==> src/rtl/ifu_fetch_queue_pkg.sv <==
// ---------------------------------------------------------------------------
// ifu_fetch_queue_pkg
//   Shared fetch-front-end header: reset fetch PC, default branch-id width,
//   MIPS opcode/funct constants and the branch predecode helper.
//   The IDU reuses the same predecode.
//   Contents:
//     ENTRY_PC   reset fetch PC (kseg1 boot vector)
//     BID_W_DEF  default branch-id width
//     OP_* / FN_*  primary opcode and SPECIAL funct codes
//     is_branch  1 when an instruction is a control transfer that owns a
//                delay slot
// ---------------------------------------------------------------------------
package ifu_fetch_queue_pkg;

  localparam logic [31:0] ENTRY_PC  = 32'hbfc00000;
  localparam int          BID_W_DEF = 4;

  // Primary opcodes (instr[31:26]).
  localparam logic [5:0] OP_SPECIAL = 6'd0;
  localparam logic [5:0] OP_REGIMM  = 6'd1;
  localparam logic [5:0] OP_J       = 6'd2;
  localparam logic [5:0] OP_JAL     = 6'd3;
  localparam logic [5:0] OP_BEQ     = 6'd4;
  localparam logic [5:0] OP_BNE     = 6'd5;
  localparam logic [5:0] OP_BLEZ    = 6'd6;
  localparam logic [5:0] OP_BGTZ    = 6'd7;
  localparam logic [5:0] OP_BEQL    = 6'd20;
  localparam logic [5:0] OP_BNEL    = 6'd21;
  localparam logic [5:0] OP_BLEZL   = 6'd22;
  localparam logic [5:0] OP_BGTZL   = 6'd23;

  // SPECIAL funct codes (instr[5:0]).
  localparam logic [5:0] FN_JR      = 6'd8;
  localparam logic [5:0] FN_JALR    = 6'd9;

  // Takes only the opcode and funct fields so callers pass exactly the
  // bits that matter.
  function automatic logic is_branch(input logic [5:0] op, input logic [5:0] funct);
    logic br;
    case (op)
      OP_SPECIAL: br = (funct == FN_JR) || (funct == FN_JALR);
      OP_REGIMM, OP_J, OP_JAL, OP_BEQ, OP_BNE, OP_BLEZ, OP_BGTZ,
      OP_BEQL, OP_BNEL, OP_BLEZL, OP_BGTZL: br = 1'b1;
      default:    br = 1'b0;
    endcase
    return br;
  endfunction

endpackage

==> src/rtl/ifu_queue.sv <==
// ---------------------------------------------------------------------------
// ifu_queue
//   DEPTH-entry circular instruction buffer. Write is registered, and the
//   head is read combinationally. An entry pushed in cycle N is therefore
//   at the head in cycle N+1 when the queue was empty.
//   Ports:
//     clk, rst         clock, synchronous active-high reset
//     clear            flush all entries; dominates push and pop
//     push, push_data  append an entry at the tail
//     pop              drop the head entry (ignored when empty)
//     head_data        entry at the head (valid while count != 0)
//     count            number of stored entries, 0..DEPTH
// ---------------------------------------------------------------------------
module ifu_queue #(
  parameter int DEPTH = 4,
  parameter int W     = 69
) (
  input  logic                   clk,
  input  logic                   rst,
  input  logic                   clear,
  input  logic                   push,
  input  logic [W-1:0]           push_data,
  input  logic                   pop,
  output logic [W-1:0]           head_data,
  output logic [$clog2(DEPTH):0] count
);

  localparam int PW   = $clog2(DEPTH);
  localparam int CNTW = PW + 1;

  logic [W-1:0]    mem_q [DEPTH];
  logic [PW-1:0]   head_q, head_d;
  logic [PW-1:0]   tail_q, tail_d;
  logic [CNTW-1:0] count_q, count_d;
  logic            push_en, pop_en, full;

  always_comb begin
    full    = (count_q == CNTW'(DEPTH));
    pop_en  = pop && !clear && (count_q != '0);
    push_en = push && !clear;
    head_d  = head_q;
    tail_d  = tail_q;
    count_d = count_q;
    if (clear) begin
      head_d  = '0;
      tail_d  = '0;
      count_d = '0;
    end else begin
      // DEPTH is a power of two, so the pointers wrap naturally.
      if (push_en) tail_d = tail_q + PW'(1);
      if (pop_en)  head_d = head_q + PW'(1);
      count_d = count_q + CNTW'(push_en) - CNTW'(pop_en);
    end
  end

  always_ff @(posedge clk) begin
    if (rst) begin
      head_q  <= '0;
      tail_q  <= '0;
      count_q <= '0;
    end else begin
      head_q  <= head_d;
      tail_q  <= tail_d;
      count_q <= count_d;
    end
  end

  // Storage carries no reset. Stale contents are never visible because
  // count gates validity.
  always_ff @(posedge clk) begin
    if (push_en) mem_q[tail_q] <= push_data;
  end

  // The fetch credit scheme must never push into a full queue unless the
  // same cycle also pops.
  always_ff @(posedge clk) begin
    if (!rst) begin
      assert (!(push_en && full && !pop_en));
    end
  end

  assign head_data = mem_q[head_q];
  assign count     = count_q;

endmodule

==> src/rtl/ifu_fetch_queue.sv <==
// ---------------------------------------------------------------------------
// ifu_fetch_queue
//   Instruction-fetch front end. It issues up to MAX_OUTST pipelined fetch
//   requests. In-order responses are buffered in a DEPTH-entry queue and
//   presented to the decoder with PC, delay-slot flag and branch id.
//   A redirect flushes the queue and discards responses that are still in
//   flight. Fetching resumes the cycle after the redirect.
//   Ports:
//     clk, rst                    clock, synchronous active-high reset
//     redir_valid, redir_pc       redirect from writeback (always accepted)
//     req_valid/ready, req_addr   fetch request (physical address)
//     resp_valid, resp_instr      in-order fetch response (always accepted)
//     out_valid/ready             instruction handshake to decode
//     out_instr, out_pc           instruction word and its virtual PC
//     out_ds, out_bid             delay-slot flag, owning branch id
// ---------------------------------------------------------------------------
module ifu_fetch_queue
  import ifu_fetch_queue_pkg::*;
#(
  parameter int          DEPTH     = 4,
  parameter int          MAX_OUTST = 4,
  parameter logic [31:0] ENTRY     = ENTRY_PC,
  parameter int          BID_W     = BID_W_DEF
) (
  input  logic             clk,
  input  logic             rst,
  input  logic             redir_valid,
  input  logic [31:0]      redir_pc,
  output logic             req_valid,
  input  logic             req_ready,
  output logic [31:0]      req_addr,
  input  logic             resp_valid,
  input  logic [31:0]      resp_instr,
  output logic             out_valid,
  input  logic             out_ready,
  output logic [31:0]      out_instr,
  output logic [31:0]      out_pc,
  output logic             out_ds,
  output logic [BID_W-1:0] out_bid
);

  localparam int CW = $clog2(MAX_OUTST) + 1;
  localparam int QW = $clog2(DEPTH) + 1;
  localparam int SW = ((CW > QW) ? CW : QW) + 1;
  localparam int EW = 32 + 32 + 1 + BID_W;

  logic [31:0]      fetch_pc_q, fetch_pc_d;
  logic [31:0]      enq_pc_q, enq_pc_d;
  logic [CW-1:0]    inflight_q, inflight_d;
  logic [CW-1:0]    drop_cnt_q, drop_cnt_d;
  logic             prev_br_q, prev_br_d;
  logic [BID_W-1:0] bid_q, bid_d;

  logic [QW-1:0]    q_count;
  logic [EW-1:0]    q_head;
  logic [EW-1:0]    q_push_data;
  logic             q_push, q_pop;
  logic [SW-1:0]    occupancy;
  logic             req_fire;
  logic             resp_keep;
  logic             resp_br;
  logic [BID_W-1:0] ent_bid;
  logic             unused_fetch_hi;

  // ---------------------------------------------------------------------
  // Request issue. Queue slots are reserved for every outstanding
  // request, so a response can always be enqueued without back-pressure.
  // ---------------------------------------------------------------------
  always_comb begin
    occupancy = SW'(inflight_q) + SW'(q_count);
    req_valid = !rst && !redir_valid
                && (occupancy < SW'(DEPTH))
                && (inflight_q < CW'(MAX_OUTST));
    req_fire  = req_valid && req_ready;
    // Fold kseg0/kseg1 onto physical memory.
    req_addr  = {3'b000, fetch_pc_q[28:0]};
  end

  assign unused_fetch_hi = ^fetch_pc_q[31:29];

  // ---------------------------------------------------------------------
  // Response handling and predecode.
  // The entry following a branch is its delay slot. A branch takes a
  // fresh id, and its delay slot inherits that id.
  // ---------------------------------------------------------------------
  always_comb begin
    resp_br     = is_branch(resp_instr[31:26], resp_instr[5:0]);
    ent_bid     = resp_br ? (bid_q + BID_W'(1)) : bid_q;
    resp_keep   = resp_valid && !redir_valid && (drop_cnt_q == '0);
    q_push      = resp_keep;
    q_push_data = {resp_instr, enq_pc_q, prev_br_q, ent_bid};
    // On a redirect the queue clear takes priority over the pop.
    q_pop       = out_valid && out_ready;
  end

  // ---------------------------------------------------------------------
  // Next-state
  // ---------------------------------------------------------------------
  always_comb begin
    fetch_pc_d = fetch_pc_q;
    enq_pc_d   = enq_pc_q;
    drop_cnt_d = drop_cnt_q;
    prev_br_d  = prev_br_q;
    bid_d      = bid_q;
    inflight_d = inflight_q + CW'(req_fire) - CW'(resp_valid);

    if (redir_valid) begin
      fetch_pc_d = redir_pc;
      enq_pc_d   = redir_pc;
      prev_br_d  = 1'b0;
      // Everything still outstanding after this cycle belongs to the
      // squashed path. A response arriving now is already discarded.
      drop_cnt_d = inflight_q - CW'(resp_valid);
    end else begin
      if (req_fire) fetch_pc_d = fetch_pc_q + 32'd4;
      if (resp_valid && (drop_cnt_q != '0)) drop_cnt_d = drop_cnt_q - CW'(1);
      if (resp_keep) begin
        enq_pc_d  = enq_pc_q + 32'd4;
        prev_br_d = resp_br;
        bid_d     = ent_bid;
      end
    end
  end

  always_ff @(posedge clk) begin
    if (rst) begin
      fetch_pc_q <= ENTRY;
      enq_pc_q   <= ENTRY;
      inflight_q <= '0;
      drop_cnt_q <= '0;
      prev_br_q  <= 1'b0;
      bid_q      <= '0;
    end else begin
      fetch_pc_q <= fetch_pc_d;
      enq_pc_q   <= enq_pc_d;
      inflight_q <= inflight_d;
      drop_cnt_q <= drop_cnt_d;
      prev_br_q  <= prev_br_d;
      bid_q      <= bid_d;
    end
  end

  // Protocol sanity: responses only for issued requests, and the drop
  // counter stays within the outstanding window.
  always_ff @(posedge clk) begin
    if (!rst) begin
      assert (!(resp_valid && (inflight_q == '0)));
      assert (inflight_q <= CW'(MAX_OUTST));
      assert (drop_cnt_q <= inflight_q);
    end
  end

  // ---------------------------------------------------------------------
  // Instruction queue
  // ---------------------------------------------------------------------
  ifu_queue #(
    .DEPTH (DEPTH),
    .W     (EW)
  ) u_queue (
    .clk       (clk),
    .rst       (rst),
    .clear     (redir_valid),
    .push      (q_push),
    .push_data (q_push_data),
    .pop       (q_pop),
    .head_data (q_head),
    .count     (q_count)
  );

  always_comb begin
    out_valid = !rst && (q_count != '0);
    out_instr = q_head[EW-1 -: 32];
    out_pc    = q_head[EW-33 -: 32];
    out_ds    = q_head[BID_W];
    out_bid   = q_head[BID_W-1:0];
  end

endmodule

==> config.mk <==
export PLATFORM = asap7
export DESIGN_NAME = ifu_fetch_queue
export DESIGN_NICKNAME = d
export VERILOG_FILES = /design/src/rtl/ifu_fetch_queue_pkg.sv /design/src/rtl/ifu_queue.sv /design/src/rtl/ifu_fetch_queue.sv
export SDC_FILE = /design/constraint.sdc
export NUM_CORES = 1
export LEC_CHECK = 0
export ABC_CLOCK_PERIOD_IN_PS = 1050
export BUFFER_PORTS_ARGS = -buffer_cell BUFx2_ASAP7_75t_R
export CORE_MARGIN = 2.5
export CORE_UTILIZATION = 25
export CORNER = WC
export CTS_BUF_LIST = BUFx4_ASAP7_75t_R BUFx8_ASAP7_75t_R
export CTS_CLUSTER_SIZE = 14
export DETAILED_ROUTE_END_ITERATION = 10
export GPL_ROUTABILITY_DRIVEN = 0
export GPL_TIMING_DRIVEN = 0
export HOLD_SLACK_MARGIN = 5.0
export PLACE_DENSITY_LB_ADDON = 0.05
export SYNTH_ARGS = -nofsm -noshare
export SYNTH_HDL_FRONTEND = slang
export SYNTH_SLANG_ARGS = --single-unit
==> constraint.sdc <==
# times in ps, capacitances in fF
create_clock -name clk -period 1050 [get_ports clk]
set_input_delay 52.5 -clock clk [delete_from_list [all_inputs] [get_ports clk]]
set_output_delay 52.5 -clock clk [all_outputs]
set_load 2 [all_outputs]
==> results.md, run 1 <==
* Rel. slew slack at 0.480
* IO Port Bufs at 167
* Logic gate share of total power at 0.257
* # hold bufs at CTS at 136
* Fillers at 4963
* Crit start category: flop
* CP arrival at 635 ps
* Final hold violations at 0
* Overall power at 1.02 mW
* Final WL at 8440 um
* Hold path endpoint: u_queue.count[1]$_SDFF_PP0_
* Post-synthesis simple-gate area fraction at 0.236
* Final Setup Violations at 0
* Critical path class: reg -> out
* R2r endpoint: inflight_q[2]$_SDFF_PP0_
* Largest cells by area after synthesis: DFFHQNx1, AO21x1, NAND2x1
* Tot GR Track Use at 0.0707
* Crit share post-route at 0.654
* Post-synthesis area per instance at 0.124 um^2
* Reg power frac at 0.436
* Unrepaired setup endpoints after global routing: no
* FF+latch count, synth at 355
* Die ar. at 1380 um^2
* Asr flop ratio synth at 0
* First-pass GRT wire length at 11900 um
* Wire length on M3 at 4100 um
* Maximum VDD drop at 0.00121 V
* Critical Path End Type: output pin
* Most area-hungry cell type in the Yosys netlist: DFFHQNx1
* Worst Path Required at 998 ps
* Clock-pin slew on the worst setup and hold paths at 20 ps
* CP Max Fanout at 10
* Row Count at 118
* Clk sinks at 355
* Initial Util at 0.252
* Status: finished clean
* First-pass iteration count of the detailed router at 4
* Avg WL per Cell at 3.04 um
* Post-Syn Instances at 2087
* R2R setup slack at 389 ps
* Lkg Pwr at 3970 nW
* Area Overhead vs Synth at 17.3%
* Internal Pwr Total at 0.745 mW
* DRC Markers at 0
* Core area at 1020 um^2
* Yosys warnings at 1
* Post-synth top area share at 0.401
* Max_cap viols at 0
* Cell Area, Placed at 279 um^2
* Hold Path Depth at 4
* Largest net degree at the start of global routing at 14
* Register area share after synthesis at 0.401
* Hold WS at 12.9 ps
* CTS max path bufs at 3
* FF-to-FF Start: inflight_q[1]$_SDFF_PP0_
* Switch share at 0.266
* Vias per cell at 6.98
* Postcts setup bufs at 0
* Sum Neg Setup Slack at 0 ps
* Main combinational cell family by area after synthesis: compound AO/OA/AOI/OAI gates
* M2 Routed Length at 3590 um
* Clk root buf: BUFx8
* Max Slew Vio Count at 0
* Placed wire-length estimate at 6030 um
* Slew @ Worst Pin at 166 ps
* Net Switching at 0.271 mW
* Post-layout util at 0.296
* Tmin final at 687 ps
* Hold Path Class: in -> reg
* Clk pwr share at 0.307
* Clock Skew at 10.1 ps
* Post-route ant nets at 0
* TritonCTS buffer count at 52
* Compound-cell area share of the yosys netlist at 0.255
* Grt total ovfl at 0
* XOR/XNOR Fraction of Synth Area at 0.0124
* Fmax at 1460 MHz
* Vias in the first global route at 17.9k
* Synthesized area at 258 um^2
* Predominant post-synthesis flop cell: DFFHQNx1
* Share of cells above drive strength 1 at 0.398
* Final Instance Area at 303 um^2
* Via count at 19.4k
* Worst reg2reg path depth at 11
* DR WL M4 at 537 um
* Power Density at 3370 nW/um^2
* # diodes at 0
* Die X at 37.1 um
* CTS tree: built
* Synthesized-area fraction occupied by adder cells at 0.00158
* H-tree depth at 2
* Final nets at 2522
* Hold Crit Start: rst
* Initial DRC count at 361
* Yosys cell types at 45
* Die extent in y at 37.1 um
* Count of cells resized by post-cts repair at 0
* I/O Pins at 173
* Worst-Skew Late Latency at 129 ps
kinds of logic after synthesis:
| kind of cell | after synthesis |
|---|---|
| and+or+nand+nor | 673 |
| other | 1 |
| AOI/OAI and AO/OA | 645 |
| xor gates and xnor gates | 20 |
| DFF | 355 |
| adders and majority gates | 2 |
| buffers and inverters | 391 |
power groups by stage:
stage	combinational [mW]	clock [mW]	sequential, mW
after floorplan	0.194	0	0.452
after global placement	0.260	0	0.455
after detailed placement	0.260	0	0.455
after CTS	0.269	0.320	0.445
after global routing	0.281	0.333	0.448
final	0.263	0.313	0.445
layer usage:
metal  track usage  share of wire  up-vias
M2           0.159           0.43    10900
M3           0.147           0.49      718
M4          0.0216          0.064      165
M5          0.0135          0.025        0
M7               0              0        -
M6               0              0        0
M1               -              -     7632
metrics by stage:
| step | instances | setup WS [ps] |
|---|---|---|
| final | 2777 | 363 |
| after global routing | 2777 | 312 |
| after CTS | 2773 | 333 |
| after detailed placement | 2552 | 378 |
| after global placement | 2552 | 384 |
| after floorplan | 2089 | 452 |
state kept, by name, indices dropped and copies added, names as in the netlist, named ones only:
| register | flops |
|---|---|
| bid_q | 4 |
| drop_cnt_q | 3 |
| enq_pc_q | 31 |
| fetch_pc_q | 28 |
| inflight_q | 3 |
| prev_br_q | 1 |
| u_queue.count | 3 |
| u_queue.head_q | 2 |
| u_queue.mem_q | 276 |
| u_queue.tail_q | 2 |
worst max-delay path, cell delays in order (launching register included):
cell      delay, ps
DFFHQNx1        140
INVx1            80
BUFx2            71
BUFx2            60
OA211x2          66
AO21x1           40
BUFx2            37
synthesized netlist by cell type (12+ instances only):
| library cell | instances |
|---|---|
| AND2x2 | 132 |
| AND3x1 | 29 |
| AND4x1 | 14 |
| AO21x1 | 309 |
| AO32x1 | 12 |
| AOI21x1 | 55 |
| BUFx2 | 161 |
| DFFHQNx1 | 355 |
| INVx1 | 204 |
| NAND2x1 | 195 |
| NOR2x1 | 180 |
| OA211x2 | 91 |
| OA21x2 | 135 |
| OAI21x1 | 19 |
| OR2x2 | 15 |
| OR3x1 | 52 |
| OR4x1 | 27 |
| XNOR2x2 | 18 |
cell type report:
class                           count  area (um^2)  share of cell area
Clock inverter                      2        0.146            0.000482
Multi-Input combinational cell   1340          130               0.430
Tie cell                            3        0.131            0.000434
Tap cell                          296         8.63              0.0285
Sequential cell                   355          104               0.342
Clock buffer                       83         13.4              0.0444
Inverter                          204         8.92              0.0295
Timing Repair Buffer              307         22.4              0.0740
Buffer                            187         15.3              0.0507
cell usage in the layout (no fill, tap or decap), types with 19 or more instances in the layout:
master    count
AND2x2      132
AND3x1       29
AO21x1      309
AOI21x1      55
BUFx2       468
BUFx8        74
DFFHQNx1    355
INVx1       204
NAND2x1     195
NOR2x1      180
OA211x2      91
OA21x2      135
OAI21x1      19
OR3x1        52
OR4x1        27
worst max path at each step:
stage | start | to | slack, ps | cells past startpoint
after floorplan | u_queue.count[1]$_SDFF_PP0_ | inflight_q[2]$_SDFF_PP0_ | 452 | 11
after global placement | u_queue.count[1]$_SDFF_PP0_ | inflight_q[2]$_SDFF_PP0_ | 384 | 11
after detailed placement | u_queue.count[1]$_SDFF_PP0_ | inflight_q[2]$_SDFF_PP0_ | 378 | 11
after CTS | flop | out_instr[29] | 333 | 6
after global routing | flop | out_instr[29] | 312 | 6
final | flop | out_instr[29] | 363 | 6
(Power assumes the default switching activity.)
==> run 2: changes to the inputs <==
Settings changed: ABC_AREA from default to 1, ABC_CLOCK_PERIOD_IN_PS 1050 to 640.
Clock period 1050 ps to 640 ps, I/O delays scaled along.
==> run 2 against run 1 <==
Compared with the run above: sequential share of layout area is 1.1 points higher; clock skew is 1.7 ps lower; highest routed layer unchanged; core utilization is 0.65 points higher; synthesized area is 5.3% lower; design area is 3.1% lower; die area is 4.6% lower; critical path type is now reg -> reg; largest power group unchanged; worst setup slack worse by 320 ps; clock power is 62% higher; sequential cell count stayed put; total power is 55% higher.
==> results.md, run 2 <==
* Status: finished clean
* DRC Markers at 0 (unchanged)
* Worst reg2reg path depth at 9 (-2)
* Final hold violations at 0 (unchanged)
* Core area at 969 um^2 (-5.2%)
* CTS tree: built
* First-pass iteration count of the detailed router at 6 (+2)
* Max reg flops at 276 (unchanged)
* Clk sinks at 355 (unchanged)
* CP arrival at 713 ps (+78 ps)
* IO Port Bufs at 166 (-0.60%)
* Synthesized area at 244 um^2 (-5.3%)
* Post-synthesis area per instance at 0.125 um^2 (+1.4%)
* Final Setup Violations at 0 (unchanged)
* Commonest cells after routing, fill and taps aside: AO21x1, BUFx2, DFFHQNx1
* R2r endpoint: u_queue.mem_q[2][38]$_DFFE_PP_
* Post-route insts no fill at 2697 (-2.9%)
* Grt total ovfl at 0 (unchanged)
* Largest regs: u_queue.mem_q x276, enq_pc_q x31, fetch_pc_q x28
* Post-layout util at 0.303 (+0.00654)
* Clk pwr share at 0.322 (+0.015)
* Clk root buf: BUFx8
* Final nets at 2444 (-3.1%)
* Most frequent cell after synthesis: AO21x1
* Via count at 18.4k (-5.3%)
* Initial Util at 0.252 (-0.000376)
* Die X at 36.3 um (-2.3%)
* Placed Instances at 2405 (-5.8%)
* Most area-hungry cell type in the Yosys netlist: DFFHQNx1
* Critical path class: reg -> reg
* Hold Crit Start: rst
* Post-route ant nets at 0 (unchanged)
* Placed wire-length estimate at 5420 um (-10%)
* Area Overhead vs Synth at 20.1%
* FF+latch count, synth at 355 (unchanged)
* CTS max path bufs at 3 (unchanged)
* Tot GR Track Use at 0.0676 (-0.00316)
* Reg power frac at 0.448 (+0.012)
* FF-to-FF Start: drop_cnt_q[0]$_SDFFE_PP0P_
* Fmax at 1680 MHz
* Share of cells above drive strength 1 at 0.301 (-0.0973)
* Largest cells by area after synthesis: DFFHQNx1, AO21x1, NOR2x1
* Cell Area, Placed at 265 um^2 (-5.0%)
* Max_cap viols at 0 (unchanged)
* Predominant post-synthesis flop cell: DFFHQNx1
* Unrepaired setup endpoints after global routing: no
* Internal Pwr Total at 1.16 mW (+55%)
* Overall power at 1.58 mW (+55%)
* Max incr delay on CP at 109 ps (-30 ps)
* Worst-Skew Late Latency at 126 ps (-4 ps)
* Biggest register: u_queue.mem_q
* Post-synth top cells: AO21x1, DFFHQNx1, NOR2x1
* Vias per cell at 6.81 (-2.4%)
* CP max-delay cell: DFFHQNx1
* Final WL at 7610 um (-9.7%)
* Yosys cell types at 36 (-20%)
* Critical Path End Type: flop
* Crit share post-route at 0.933
* Hold path endpoint: enq_pc_q[25]$_SDFFE_PP1P_
* Hold Path Depth at 5 (+1)
* Row Count at 115 (-2.5%)
* # diodes at 0 (unchanged)
* Max Slew Vio Count at 0 (unchanged)
* Vias in the first global route at 17.3k (-3.4%)
* Asr flop ratio synth at 0 (unchanged)
* Rel. slew slack at 0.546 (+0.0661)
* R2R setup slack at 43 ps (-346 ps)
* Net Switching at 0.416 mW (+53%)
* Hold Path Class: in -> reg
* Clock Skew at 8.35 ps (-1.70 ps)
* Crit start category: flop
* Post-synth top area share at 0.424 (+0.0225)
* Final Instance Area at 293 um^2 (-3.1%)
* First-pass GRT wire length at 10900 um (-8.0%)
* Slew @ Worst Pin at 145 ps (-21.2 ps)
* Avg WL per Cell at 2.82 um (-7.1%)
* H-tree depth at 2 (unchanged)
* Switch share at 0.264 (-0.00253)
* Sum Neg Setup Slack at 0 ps (unchanged)
* Initial DRC count at 223 (-38%)
* Die ar. at 1310 um^2 (-4.6%)
* Clock-pin slew on the worst setup and hold paths at 22 ps (+2 ps)
* I/O Pins at 173 (unchanged)
* Largest net degree at the start of global routing at 13 (-1)
* TritonCTS buffer count at 50 (-3.8%)
* Power Density at 5380 nW/um^2 (+60%)
* Tmin final at 597 ps
* Yosys warnings at 1 (unchanged)
* CP Max Fanout at 10 (unchanged)
* Maximum VDD drop at 0.00141 V (+17%)
* Logic gate share of total power at 0.230 (-0.027)
* Crit-path cells: AND2x4, NAND3x2, NOR2x2, NAND2x2, NOR2x2, BUFx3, BUFx3, AO21x1, BUFx2
* Most common cell after layout, fill and taps aside: AO21x1
* Die extent in y at 36.3 um (-2.3%)
* Register area share after synthesis at 0.424 (+0.0225)
* Worst Path Required at 756 ps (-242 ps)
* Lkg Pwr at 3630 nW (-8.6%)
* Post-Syn Instances at 1949 (-6.6%)
-- run 2: changes by cell type after synthesis, moves of 54 or more --
cell	delta
AND2x2	-104
AO21x1	+262
BUFx2	-54
INVx1	-92
NOR2x1	+137
OA211x2	-81
OA21x2	-68
-- run 2: metal layers --
metal	GRT usage	wire length, um	vias to the layer above
M3	0.134	3500	669
M2	0.162	3430	10200
M7	0	0	-
M1	-	-	7326
M4	0.0202	479	147
M6	0	0	0
M5	0.0120	197	0
-- run 2: what timing repair did --
| action | 4_1_cts | 5_1_grt |
|---|---|---|
| hold endpoints to repair | 190 | 0 |
| gates cloned | 0 | 0 |
| gates resized for setup | 2 | 0 |
| setup endpoints to repair | 17 | 6 |
| setup buffers | 0 | 3 |
| hold buffers | 200 | 0 |
-- run 2: logic make-up after synthesis --
logic type / count (synthesis) / share of synthesized area
buffers and inverters: 244 / 0.0610
DFF: 355 / 0.424
adders and majority gates: 3 / 0.00221
xor gates and xnor gates: 13 / 0.00854
AOI/OAI and AO/OA: 755 / 0.290
other: 1 / 0.000179
and+or+nand+nor: 578 / 0.214
-- run 2: final cells by class --
cell class | instances | area (um^2)
Inverter | 113 | 4.97
Multi-Input combinational cell | 1349 | 126
Sequential cell | 355 | 104
Tap cell | 288 | 8.40
Tie cell | 3 | 0.131
Timing Repair Buffer | 369 | 26.9
Clock buffer | 84 | 13.3
Clock inverter | 5 | 0.335
Fill cell | 4780 | 676
Buffer | 131 | 9.93
-- run 2: stage by stage --
stage	hold WS, ps	worst slack, ps
2_1_floorplan	42.2	130
6_report	15.2	43.1
3_5_place_dp	75.2	64.4
3_3_place_gp	74.8	68.9
4_1_cts	5.21	15.1
5_1_grt	6.18	9.71
-- run 2: how the worst max path moves through the flow --
| stage | start | to | slack [ps] | depth (start not counted) |
|---|---|---|---|---|
| global placement | drop_cnt_q[0]$_SDFFE_PP0P_ | u_queue.mem_q[2][24]$_DFFE_PP_ | 69 | 8 |
| CTS | flop | out_instr[22] | 15 | 7 |
| floorplan | inflight_q[0]$_SDFF_PP0_ | inflight_q[1]$_SDFF_PP0_ | 130 | 10 |
| global route | drop_cnt_q[0]$_SDFFE_PP0P_ | u_queue.mem_q[2][40]$_DFFE_PP_ | 10 | 9 |
| detailed placement | drop_cnt_q[0]$_SDFFE_PP0P_ | u_queue.mem_q[2][54]$_DFFE_PP_ | 64 | 8 |
| finish | drop_cnt_q[0]$_SDFFE_PP0P_ | u_queue.mem_q[2][38]$_DFFE_PP_ | 43 | 9 |
-- run 2: power groups by stage --
| stage | logic, mW | clock network (mW) | registers (mW) |
|---|---|---|---|
| floorplan | 0.267 | 0 | 0.717 |
| global placement | 0.350 | 0 | 0.723 |
| finish | 0.363 | 0.508 | 0.707 |
| global route | 0.386 | 0.540 | 0.712 |
| detailed placement | 0.352 | 0 | 0.723 |
| CTS | 0.370 | 0.520 | 0.707 |
-- run 2: worst max-delay path: cells and delay by family, from the launching register on --
kind | cells | cell delay, ps
simple gates | 5 | 267
buf+inv | 3 | 159
flops | 1 | 109
compound gates | 1 | 38
==> run 3: changes to the inputs <==
Settings changed: BUFFER_PORTS_ARGS -buffer_cell BUFx2_ASAP7_75t_R to default, DONT_BUFFER_PORTS from default to 1.
==> run 3 against run 2 <==
Compared with the run above: total power down 0.23%; critical path depth unchanged; sequential power about the same; via count up 0.13%; core utilization down 0.21 points; final cell count down 1.2%; clock skew down 0.082 ps; design area down 0.70%; worst hold slack better by 0.25 ps.
==> results.md, run 3 (synthesized netlist as in run 2, its figures left out) <==
* First-pass GRT wire length at 11100 um (+1.5%)
* Max_cap viols at 0 (unchanged)
* Final WL at 7860 um (+3.2%)
* CP Max Fanout at 10 (unchanged)
* Worst Path Required at 761 ps (+5 ps)
* Row Count at 115 (unchanged)
* Post-route ant nets at 0 (unchanged)
* Sum Neg Setup Slack at 0 ps (unchanged)
* Unrepaired setup endpoints after global routing: no
* Placed Instances at 2239 (-6.9%)
* Rel. slew slack at 0.543 (-0.00348)
* Area Overhead vs Synth at 19.3%
* Fillers at 4645 (-2.8%)
* Switch share at 0.265 (+0.00111)
* Max incr delay on CP at 109 ps (about the same)
* Grt total ovfl at 0 (unchanged)
* CP max-delay cell: DFFHQNx1
* Cell Area, Placed at 253 um^2 (-4.6%)
* Share of cells above drive strength 1 at 0.292 (-0.00941)
* Internal Pwr Total at 1.15 mW (-0.38%)
* Power Density at 5400 nW/um^2 (+0.47%)
* Tmin final at 593 ps (-4.20 ps)
* CP arrival at 714 ps (about the same)
* Vias in the first global route at 17.3k (-0.11%)
* Core area at 969 um^2 (unchanged)
* Crit-path cells: AND2x4, NAND3x2, NOR2x2, NAND2x2, NOR2x2, BUFx3, BUFx3, AO21x1, BUFx2
* Initial Util at 0.252 (unchanged)
* Postcts setup bufs at 0 (unchanged)
* Largest regs: u_queue.mem_q x276, enq_pc_q x31, fetch_pc_q x28
* Net Switching at 0.416 mW (+0.19%)
* Max Slew Vio Count at 0 (unchanged)
* Clk sinks at 355 (unchanged)
* Final worst slack at 47.3 ps (+4.20 ps)
* CTS max path bufs at 3 (unchanged)
* Clock-pin slew on the worst setup and hold paths at 21 ps (about the same)
* Die extent in y at 36.3 um (unchanged)
* Post-layout util at 0.301 (-0.00211)
* Delay-heaviest family, CP: simple AND/OR/NAND/NOR gates
* Tot GR Track Use at 0.0698 (+0.00221)
* DRC Markers at 0 (unchanged)
* M2 Routed Length at 3460 um (+0.61%)
* Final Instance Area at 291 um^2 (-0.70%)
* Die ar. at 1310 um^2 (unchanged)
* Hold Path Class: in -> reg
* Final hold violations at 0 (unchanged)
* Critical path class: reg -> reg
* First-pass iteration count of the detailed router at 4 (-2)
* Crit share post-route at 0.926 (-0.00656)
* Total area of sequential cells at 104 um^2 (unchanged)
* Worst-Skew Late Latency at 129 ps (+4 ps)
* I/O Pins at 173 (unchanged)
* CTS tree: built
* Critical Path End Type: flop
* Maximum VDD drop at 0.00154 V (+9.2%)
* Placed wire-length estimate at 5450 um (+0.54%)
* Final Setup Violations at 0 (unchanged)
* Crit path buf inv count at 3 (unchanged)
* Vias per cell at 6.90 (+1.3%)
* Reg power frac at 0.449 (about the same)
* Via count at 18.4k (+0.13%)
* Clk pwr share at 0.335 (+0.013)
* Clk root buf: BUFx8
* Wire length on M3 at 3640 um (+4.0%)
* Die X at 36.3 um (unchanged)
* Fmax at 1690 MHz (+0.71%)
* Post-route insts no fill at 2665 (-1.2%)
* H-tree depth at 2 (unchanged)
* Avg WL per Cell at 2.95 um (+4.4%)
* Final nets at 2409 (-1.4%)
* Slew @ Worst Pin at 146 ps (+1.11 ps)
* Status: finished clean
* # diodes at 0 (unchanged)
* TritonCTS buffer count at 52 (+4.0%)
* Max reg flops at 276 (unchanged)
* Biggest register: u_queue.mem_q
* IO Port Bufs at 0 (-100%)
* DP Worst Slack at 62.5 ps (-1.86 ps)
* DR WL M4 at 534 um (+11%)
* Initial DRC count at 232 (+4.0%)
* Clock Skew at 8.27 ps (-0.0815 ps)
* Commonest cells after routing, fill and taps aside: AO21x1, BUFx2, DFFHQNx1
* Multi-input gate area at 126 um^2 (unchanged)
* Lkg Pwr at 3590 nW (-0.98%)
* Logic gate share of total power at 0.216 (-0.014)
* Crit start category: flop
* Most common cell after layout, fill and taps aside: AO21x1
* Largest net degree at the start of global routing at 14 (+1)
## run 3: worst paths after layout
kind / from / to / slack, ps / depth (start not counted)
setup / recovery: drop_cnt_q[0]$_SDFFE_PP0P_ / u_queue.mem_q[2][44]$_DFFE_PP_ / 47 / 9
hold / removal: redir_valid / u_queue.tail_q[1]$_SDFFE_PP0P_ / 15 / 4
setup reg to reg: drop_cnt_q[0]$_SDFFE_PP0P_ / u_queue.mem_q[2][44]$_DFFE_PP_ / 47 / 9
hold reg to reg: u_queue.mem_q[3][0]$_DFFE_PP_ / u_queue.mem_q[3][0]$_DFFE_PP_ / 77 / 1
## run 3: power by group through the flow
stage	combinational, mW	sequential, mW	clock [mW]
6_report	0.339	0.707	0.527
5_1_grt	0.363	0.712	0.560
3_3_place_gp	0.308	0.723	0
2_1_floorplan	0.267	0.717	0
4_1_cts	0.347	0.707	0.540
3_5_place_dp	0.309	0.723	0
## run 3: layer usage
layer | GRT usage | vias up | part of all wire
M7 | 0 | - | 0
M4 | 0.0213 | 164 | 0.068
M1 | - | 7259 | -
M3 | 0.138 | 694 | 0.46
M5 | 0.0156 | 0 | 0.029
M6 | 0 | 0 | 0
M2 | 0.164 | 10300 | 0.44
## run 3: layout make-up
type                            instances  share of cell area
Buffer                                131              0.0341
Inverter                              113              0.0171
Multi-Input combinational cell       1349               0.432
Timing Repair Buffer                  332              0.0831
Tap cell                              288              0.0288
Clock buffer                           86              0.0474
Tie cell                                3            0.000451
Clock inverter                          8             0.00170
Sequential cell                       355               0.355
## run 3: per-stage QoR
| step | total power, mW | hold WS [ps] |
|---|---|---|
| after global routing | 1.63 | 5.94 |
| after floorplan | 0.984 | 42.2 |
| after global placement | 1.03 | 43.8 |
| final | 1.57 | 15.5 |
| after detailed placement | 1.03 | 44.0 |
| after CTS | 1.59 | 5.08 |
## run 3: what timing repair did
item                                   CTS  global route
hold buffers                           331             1
setup endpoints to repair               10             0
endpoints found under the hold margin  210             1
resized for setup                        2             0
## run 3: worst reg2reg max path, delay by kind of cell (launching register included)
kind            cells  stage delay, ps
simple gates        5             274
flops               1             109
compound gates      1              40
buf+inv             3             163
